[config.mk]
export PLATFORM = asap7
export DESIGN_NAME = sqr_share_arb
export DESIGN_NICKNAME = d
export VERILOG_FILES = /design/src/rtl/sqr_share_arb.sv
export SDC_FILE = /design/constraint.sdc
export NUM_CORES = 1
export LEC_CHECK = 0
export BUFFER_PORTS_ARGS = -buffer_cell BUFx2_ASAP7_75t_R
export CORE_AREA = 1 1 9.8 13.5
export CORNER = BC
export DETAILED_ROUTE_END_ITERATION = 6
export DIE_AREA = 0 0 10.8 14.5
export HOLD_SLACK_MARGIN = 10.0
export PLACE_DENSITY = 0.83
export SYNTH_ARGS = -nofsm -noshare
export SYNTH_HDL_FRONTEND = slang
export SYNTH_SLANG_ARGS = --single-unit
[constraint.sdc]
# times in ps, capacitances in fF
create_clock -name clk_i -period 1330 [get_ports clk_i]
set_input_delay 0 -clock clk_i [delete_from_list [all_inputs] [get_ports clk_i]]
set_output_delay 0 -clock clk_i [all_outputs]
set_load 10 [all_outputs]
[src/rtl/sqr_share_arb.sv]
// sqr_share_arb: round-robin arbiter plus two-stage pipeline that shares one signed
// squarer (SqrSgn) between nreq requesters.
//
// Ports:
//   clk_i        clock, rising edge
//   rst_ni       asynchronous active-low reset
//   req_valid_i  [nreq]        per-requester operand valid
//   req_x_i      [nreq*width]  per-requester signed operand, requester r at [r*width +: width]
//   req_ready_o  [nreq]        one-hot (or zero) accept strobe
//   rsp_valid_o               result register holds a product
//   rsp_ready_i               consumer takes the product this cycle
//   rsp_p_o      [2*width]     signed square of the issued operand
//   rsp_id_o     [idw]         index of the issuing requester
//   busy_o                    either pipeline stage holds an operand
//
// SqrSgn: combinational full-precision signed squarer.
//   X [width]    signed operand
//   P [2*width]  signed X*X (never negative, never overflows)

module SqrSgn #(
  parameter int width = 8,
  parameter int speed = 0
) (
  input  logic [width-1:0]   X,
  output logic [2*width-1:0] P
);

  if (speed == 0) begin : g_shift_add
    // Square the magnitude; -2^(width-1) maps to 2^(width-1), which still fits unsigned.
    logic [width-1:0]   mag;
    logic [2*width-1:0] acc;

    always_comb begin
      mag = X[width-1] ? (~X + 1'b1) : X;
      acc = '0;
      for (int i = 0; i < width; i++) begin
        if (mag[i]) begin
          acc = acc + ({{width{1'b0}}, mag} << i);
        end
      end
    end

    assign P = acc;
  end else begin : g_mult
    logic signed [2*width-1:0] xe;

    assign xe = {{width{X[width-1]}}, X};
    assign P  = xe * xe;
  end

endmodule

module sqr_share_arb #(
  parameter int width = 8,
  parameter int speed = 0,
  parameter int nreq  = 4,
  parameter int idw   = $clog2(nreq)
) (
  input  logic                    clk_i,
  input  logic                    rst_ni,
  input  logic [nreq-1:0]         req_valid_i,
  input  logic [nreq*width-1:0]   req_x_i,
  output logic [nreq-1:0]         req_ready_o,
  output logic                    rsp_valid_o,
  input  logic                    rsp_ready_i,
  output logic [2*width-1:0]      rsp_p_o,
  output logic [idw-1:0]          rsp_id_o,
  output logic                    busy_o
);

  // Stage 1: operand register feeding the squarer.
  logic             v1_q, v1_d;
  logic [width-1:0] x1_q, x1_d;
  logic [idw-1:0]   id1_q, id1_d;

  // Stage 2: product register feeding the response port.
  logic               v2_q, v2_d;
  logic [2*width-1:0] p2_q, p2_d;
  logic [idw-1:0]     id2_q, id2_d;

  // Round-robin pointer: highest-priority requester.
  logic [idw-1:0] ptr_q, ptr_d;

  logic               adv1, adv2;
  logic               any_vld;
  logic [idw-1:0]     gnt_idx;
  logic               accept;
  logic [2*width-1:0] sq_p;

  assign adv2 = ~v2_q | rsp_ready_i;
  assign adv1 = ~v1_q | adv2;

  // Priority search starting at ptr_q; walking offsets high-to-low lets the smallest
  // offset win without needing a break.
  always_comb begin
    logic [idw-1:0] cand;
    any_vld = 1'b0;
    gnt_idx = '0;
    cand    = '0;
    for (int k = nreq - 1; k >= 0; k--) begin
      cand = idw'((int'(ptr_q) + k) % nreq);
      if (req_valid_i[cand]) begin
        any_vld = 1'b1;
        gnt_idx = cand;
      end
    end
  end

  assign accept = any_vld & adv1;

  always_comb begin
    req_ready_o = '0;
    for (int r = 0; r < nreq; r++) begin
      req_ready_o[r] = accept & (gnt_idx == idw'(r));
    end
  end

  SqrSgn #(
    .width (width),
    .speed (speed)
  ) u_sqr (
    .X (x1_q),
    .P (sq_p)
  );

  always_comb begin
    v1_d  = v1_q;
    x1_d  = x1_q;
    id1_d = id1_q;
    ptr_d = ptr_q;
    if (adv1) begin
      if (any_vld) begin
        v1_d  = 1'b1;
        x1_d  = req_x_i[int'(gnt_idx)*width +: width];
        id1_d = gnt_idx;
        ptr_d = (gnt_idx == idw'(nreq - 1)) ? '0 : gnt_idx + 1'b1;
      end else begin
        v1_d = 1'b0;
      end
    end
  end

  always_comb begin
    v2_d  = v2_q;
    p2_d  = p2_q;
    id2_d = id2_q;
    if (adv2) begin
      v2_d  = v1_q;
      p2_d  = sq_p;
      id2_d = id1_q;
    end
  end

  always_ff @(posedge clk_i or negedge rst_ni) begin
    if (!rst_ni) begin
      v1_q  <= 1'b0;
      x1_q  <= '0;
      id1_q <= '0;
      v2_q  <= 1'b0;
      p2_q  <= '0;
      id2_q <= '0;
      ptr_q <= '0;
    end else begin
      v1_q  <= v1_d;
      x1_q  <= x1_d;
      id1_q <= id1_d;
      v2_q  <= v2_d;
      p2_q  <= p2_d;
      id2_q <= id2_d;
      ptr_q <= ptr_d;
    end
  end

  assign rsp_valid_o = v2_q;
  assign rsp_p_o     = p2_q;
  assign rsp_id_o    = id2_q;
  assign busy_o      = v1_q | v2_q;

endmodule

==> flow_metrics.env, run 1 <==
export IMPL_wl_m3_um=771
export IMPL_skew_ps=3.344
export IMPL_start_util_pct=54.00
export IMPL_syn_inst=485
export IMPL_grt_start_max_net_pins=31
export IMPL_overflow=0
export IMPL_drtIter0Drc=164
export IMPL_postSynthAreaPerCell_um2=0.1210
export IMPL_finalCriticalPeriod_ps=849.2
export IMPL_multi_input_area_um2=41.89
export IMPL_slew_violations=0
export IMPL_max_freq_mhz=1178
export IMPL_rsz0062_at_grt="no"
export IMPL_io_pins=63
export IMPL_hp_class="in2reg"
export IMPL_period_share_pct=63.85
export IMPL_status="finished clean"
export IMPL_synth_distinct_cells=46
export IMPL_regArea_um2=11.37
export IMPL_hold_viol=0
export IMPL_async_flop_share_pct=100.0
export IMPL_dr_pass1_iters=3
export IMPL_startpoint_type="flop"
export IMPL_m2_length_um=383
export IMPL_antenna_cells=0
export IMPL_synth_ff_type="DFFASRHQNx1"
export IMPL_area_growth_pct=15.90
export IMPL_fillCellCount=523
export IMPL_tightest_slew_ps=161.6
export IMPL_cts_root_buf="BUFx4"
export IMPL_critPathMaxFanout=28
export IMPL_setup_tns_ps=0
export IMPL_crit_type="reg2reg"
export IMPL_fin_area_um2=68.00
export IMPL_maxSlewHeadroom_pct=49.51
export IMPL_grt_pass1_wl_um=2097
export IMPL_post_drt_wl_per_cell_um=1.884
export IMPL_clk_latency_ps=42
export IMPL_core_um2=108.7
export IMPL_ys_seq_elements=30
export IMPL_clkSinkCount=30
export IMPL_postCtsSetupBuffers=0
export IMPL_grt_usage_pct=10.21
export IMPL_cts_max_path_buffers=2
export IMPL_die_y_um=14.50
export IMPL_cpMostUsedCell="FAx1"
export IMPL_globalplace_congestion=0.5643
export IMPL_rows=46
export IMPL_path_clk_slew_ps=17
export IMPL_vias_per_cell=7.006
export IMPL_report_final_setup_viol=0
export IMPL_dieArea_um2=156.6
export IMPL_num_vias=4757
export IMPL_cts_buffers=5
export IMPL_dpl_hpwl_um=974.2
export IMPL_io_buffers=60
export IMPL_die_w_um=10.80
export IMPL_slowest_stage="DFFASRHQNx1"
export IMPL_max_stage_delay_ps=109
export IMPL_syn_area_um2=58.67
export IMPL_drc=0
export IMPL_grt_pass1_vias=4539
export IMPL_cp_arrival_ps=887
export IMPL_ys_warn_count=1
export IMPL_required_ps=1368
export IMPL_placed_area_um2=64.22
export IMPL_maxCapViolations=0
export IMPL_worstSetupEndpointType="flop"
export IMPL_nets=638
export IMPL_cts_tree="done"
export IMPL_final_layout_size_suffix_gt1_share_pct=41.91
export IMPL_synth_seq_area_share_pct=19.38
export IMPL_wl_um=1279
export IMPL_wl_m4_um=100
export IMPL_ant_nets=0
export IMPL_cts_max_level=2
-- cell usage after synthesis, types with 5 or more instances --
library cell	number	area, µm²
AND2x2	36	3.149
OAI21x1	11	1.283
OA21x2	27	2.756
OR5x1	6	0.6998
AND3x1	16	1.400
AOI21x1	7	0.8165
INVx1	52	2.274
AO32x1	10	1.166
NAND2x1	41	3.587
FAx1	13	2.654
AO22x1	5	0.6561
NOR3x1	5	0.8019
AO211x2	7	1.633
DFFASRHQNx1	30	11.37
OR2x2	8	0.6998
OA211x2	15	1.750
OR3x1	11	0.9623
AO21x1	45	3.937
NOR2x1	20	1.750
BUFx2	27	1.968
AND4x1	6	0.6124
OA31x2	5	1.094
XNOR2x2	23	3.689
OR4x1	11	1.123
-- cells in the final DEF, fill, tap and decap left out, types with 2 or more instances in the layout --
cell type	Yosys	routed
BUFx2	27	98
INVx1	52	52
AO21x1	45	45
NAND2x1	41	41
AND2x2	36	36
DFFASRHQNx1	30	30
TIEHIx1	1	30
OA21x2	27	27
XNOR2x2	23	23
NOR2x1	20	20
AND3x1	16	16
OA211x2	15	15
FAx1	13	13
OAI21x1	11	11
OR3x1	11	11
OR4x1	11	11
AO32x1	10	10
OR2x2	8	8
AOI21x1	7	7
AO211x2	7	7
OR5x1	6	6
AND4x1	6	6
NOR3x1	5	5
AO22x1	5	5
OA31x2	5	5
BUFx4	0	5
XOR2x2	4	4
AND5x1	4	4
AO221x1	4	4
AOI22x1	4	4
INVx4	2	3
AOI211x1	3	3
AO31x2	3	3
NAND3x1	2	2
OAI22x1	2	2
OA22x2	2	2
MAJx2	2	2
TIELOx1	1	2
-- repair_timing --
item,CTS,global route
hold endpoints to repair,44,0
resized for setup,0,0
hold buffers,38,0
-- worst max-delay path: cells and delay by family, from the launching register on --
family                     cells  cell delay [ps]
and+or+nand+nor               12              293
adders and majority gates      6              173
AOI/OAI and AO/OA              6              116
DFF                            1              109
xor gates and xnor gates       3               84
buffers and inverters          2               63
-- layer usage --
layer	GRT usage (%)	share of wire (%)	vias up
M6	0	0	0
M2	18.44	30	2614
M7	0	0	-
M4	3.331	7.8	28
M1	-	-	1846
M3	25.30	60	269
M5	1.340	1.8	0
-- worst paths after layout --
kind,start,end,slack [ps],cells after the start
worst max-delay path,x1_q[7],rsp_p_o[12],481,29
worst min register to register,rsp_p_o[7],rsp_p_o[7],40,1
worst max register to register,x1_q[7],rsp_p_o[12],481,29
min in group asynchronous,rst_ni,rsp_p_o[11],12,5
worst min-delay path,rsp_ready_i,rsp_valid_o,10,4
max in group asynchronous,rst_ni,x1_q[2],1286,5
-- kinds of logic (layout without fill, tap and decap cells) --
kind of cell    after synthesis  count (layout)  synth area share, %
compound gates              153             153                31.61
simple gates                169             169                27.44
fa+ha+maj                    15              15                4.970
xor+xnor                     27              27                7.381
flops                        30              30                19.38
buf+inv                      89             161                9.071
other cells                   2              32               0.1491
-- per-stage QoR --
stage,cells,setup slack (ps),util [%],hold slack [ps]
global placement,633,506.6,59.11,17.00
detailed placement,633,490.9,59.11,17.57
CTS,679,489.4,62.59,10.45
global route,679,459.0,62.59,12.23
floorplan,515,585.8,-,-16.90
finish,679,480.8,62.59,10.21
-- sequential cells by signal, indices dropped and copies added, names as in the netlist --
name,flops
x1_q,8
rsp_id_o,2
id1_q,2
rsp_p_o,14
v1_q,1
rsp_valid_o,1
ptr_q,2
-- cell type report --
| cell class | instances | area share (%) |
|---|---|---|
| multi-input cells | 364 | 61.60 |
| inverters | 55 | 3.688 |
| clock buffers | 7 | 1.351 |
| tie cells | 32 | 2.058 |
| flip-flops and latches | 30 | 16.72 |
| well taps | 92 | 3.945 |
| clock inverters | 1 | 0.1286 |
| repair buffers | 98 | 10.51 |
Power of run 1 is left out: the tool's default activity adds up to more than one toggle a clock period on the data nets, which glitch-free logic cannot reach.
==> run 2, diff against run 1 <==
CORE_AREA = 1 1 10 13.7   (was 1 1 9.8 13.5)
DIE_AREA = 0 0 11 14.7   (was 0 0 10.8 14.5)
clock period = 750 ps   (was 1330 ps; I/O delays follow)
==> flow_metrics.env, run 2 (synthesis results as in run 1) <==
export IMPL_status="finished clean"
export IMPL_slowest_stage="DFFASRHQNx1"
export IMPL_grt_start_max_net_pins=31
export IMPL_final_layout_size_suffix_gt1_share_pct=44.28
export IMPL_crit_type="reg2reg"
export IMPL_finalCriticalPeriod_ps=734.3
export IMPL_mostFrequentLayoutCells="BUFx2 (100), INVx1 (52), AO21x1 (45), NAND2x1 (41), AND2x2 (36)"
export IMPL_setup_tns_ps=0
export IMPL_dieArea_um2=161.7
export IMPL_nets=663
export IMPL_skew_ps=2.513
export IMPL_tightest_slew_ps=126.8
export IMPL_wl_m4_um=102
export IMPL_hold_viol=0
export IMPL_num_vias=4835
export IMPL_core_um2=111.3
export IMPL_m2_length_um=378
export IMPL_drtIter0Drc=131
export IMPL_cts_max_level=2
export IMPL_grt_pass1_vias=4671
export IMPL_clkSinkCount=30
export IMPL_globalplace_congestion=0.5684
export IMPL_wl_um=1264
export IMPL_hp_class="in2reg"
export IMPL_layout_commonest_cell="BUFx2"
export IMPL_period_share_pct=97.90
export IMPL_dpl_hpwl_um=977.9
export IMPL_startpoint_type="flop"
export IMPL_cts_buffers=5
export IMPL_dr_pass1_iters=4
export IMPL_dp_slack_ps=3.325
export IMPL_rows=46
export IMPL_cts_tree="done"
export IMPL_maxCapViolations=0
export IMPL_cts_max_path_buffers=2
export IMPL_worstSetupEndpointType="flop"
export IMPL_io_buffers=60
export IMPL_grt_pass1_wl_um=2070
export IMPL_wl_m3_um=752
export IMPL_critPathMaxFanout=12
export IMPL_slew_violations=0
export IMPL_cp_arrival_ps=771
export IMPL_maxSlewHeadroom_pct=60.39
export IMPL_overflow=0
export IMPL_ant_nets=0
export IMPL_die_w_um=11
export IMPL_cpMostUsedCell="FAx1"
export IMPL_fin_ws_ps=15.73
export IMPL_die_y_um=14.70
export IMPL_io_pins=63
export IMPL_report_final_setup_viol=0
export IMPL_antenna_cells=0
export IMPL_max_stage_delay_ps=50
export IMPL_start_util_pct=52.70
export IMPL_required_ps=787
export IMPL_max_freq_mhz=1362
export IMPL_post_drt_wl_per_cell_um=1.795
export IMPL_drc=0
export IMPL_reg2reg_slack_ps=16
export IMPL_path_clk_slew_ps=17
export IMPL_grt_usage_pct=9.542
export IMPL_largest_register_ffs=14
export IMPL_area_growth_pct=19.78
export IMPL_clk_latency_ps=41
export IMPL_cts_root_buf="BUFx4"
export IMPL_vias_per_cell=6.868
run 2: cell type report:
type	instances	area (µm²)
Multi-Input combinational cell	364	41.89
Fill cell	560	41.06
Inverter	55	2.508
Clock buffer	7	0.9185
Tie cell	32	1.400
Timing Repair Buffer	123	9.419
Sequential cell	30	11.37
Tap cell	92	2.683
Clock inverter	1	0.08748
run 2: what timing repair did:
item                                    CTS  global route
endpoints found under the hold margin    44             2
gates resized for setup                   0             0
setup buffers                             0             6
endpoints found under the setup margin    0             4
hold buffers                             39             1
run 2: final timing paths:
kind / start / end / depth (start not counted)
setup reg to reg: x1_q[2] / rsp_p_o[12] / 29
min in group asynchronous: rst_ni / rsp_p_o[11] / 5
hold / removal: req_valid_i[2] / v1_q / 4
hold reg to reg: rsp_p_o[7] / rsp_p_o[7] / 1
max in group asynchronous: rst_ni / rsp_p_o[0] / 5
setup / recovery: x1_q[2] / rsp_p_o[12] / 29
run 2: metrics by stage:
step | hold WS [ps] | util, % | std cells | area [µm²]
finish | 10.78 | 63.12 | 704 | 70.28
floorplan | -16.90 | - | 515 | 59.98
global route | 10.97 | 63.12 | 704 | 70.28
global placement | 18.53 | 59.13 | 650 | 65.83
CTS | 10.09 | 62.59 | 697 | 69.68
detailed placement | 18.25 | 59.13 | 650 | 65.83
run 2: metal layers:
layer / up-vias / global-route usage (%) / part of all wire, %
M7: - / 0 / 0
M6: 0 / 0 / 0
M5: 0 / 1.521 / 2.4
M4: 42 / 3.026 / 8.1
M3: 255 / 24.49 / 59
M2: 2642 / 16.23 / 30
M1: 1896 / - / -
run 2: critical path: cells and delay by family, from the launching register on:
family | cells | cell delay [ps]
AND/OR/NAND/NOR | 13 | 298
AO/OA/AOI/OAI | 7 | 145
adder cells (fa/ha/maj) | 5 | 125
XOR/XNOR | 3 | 80
flip-flops | 1 | 50
buffers and inverters | 1 | 25
Power of run 2 is left out for the same reason.
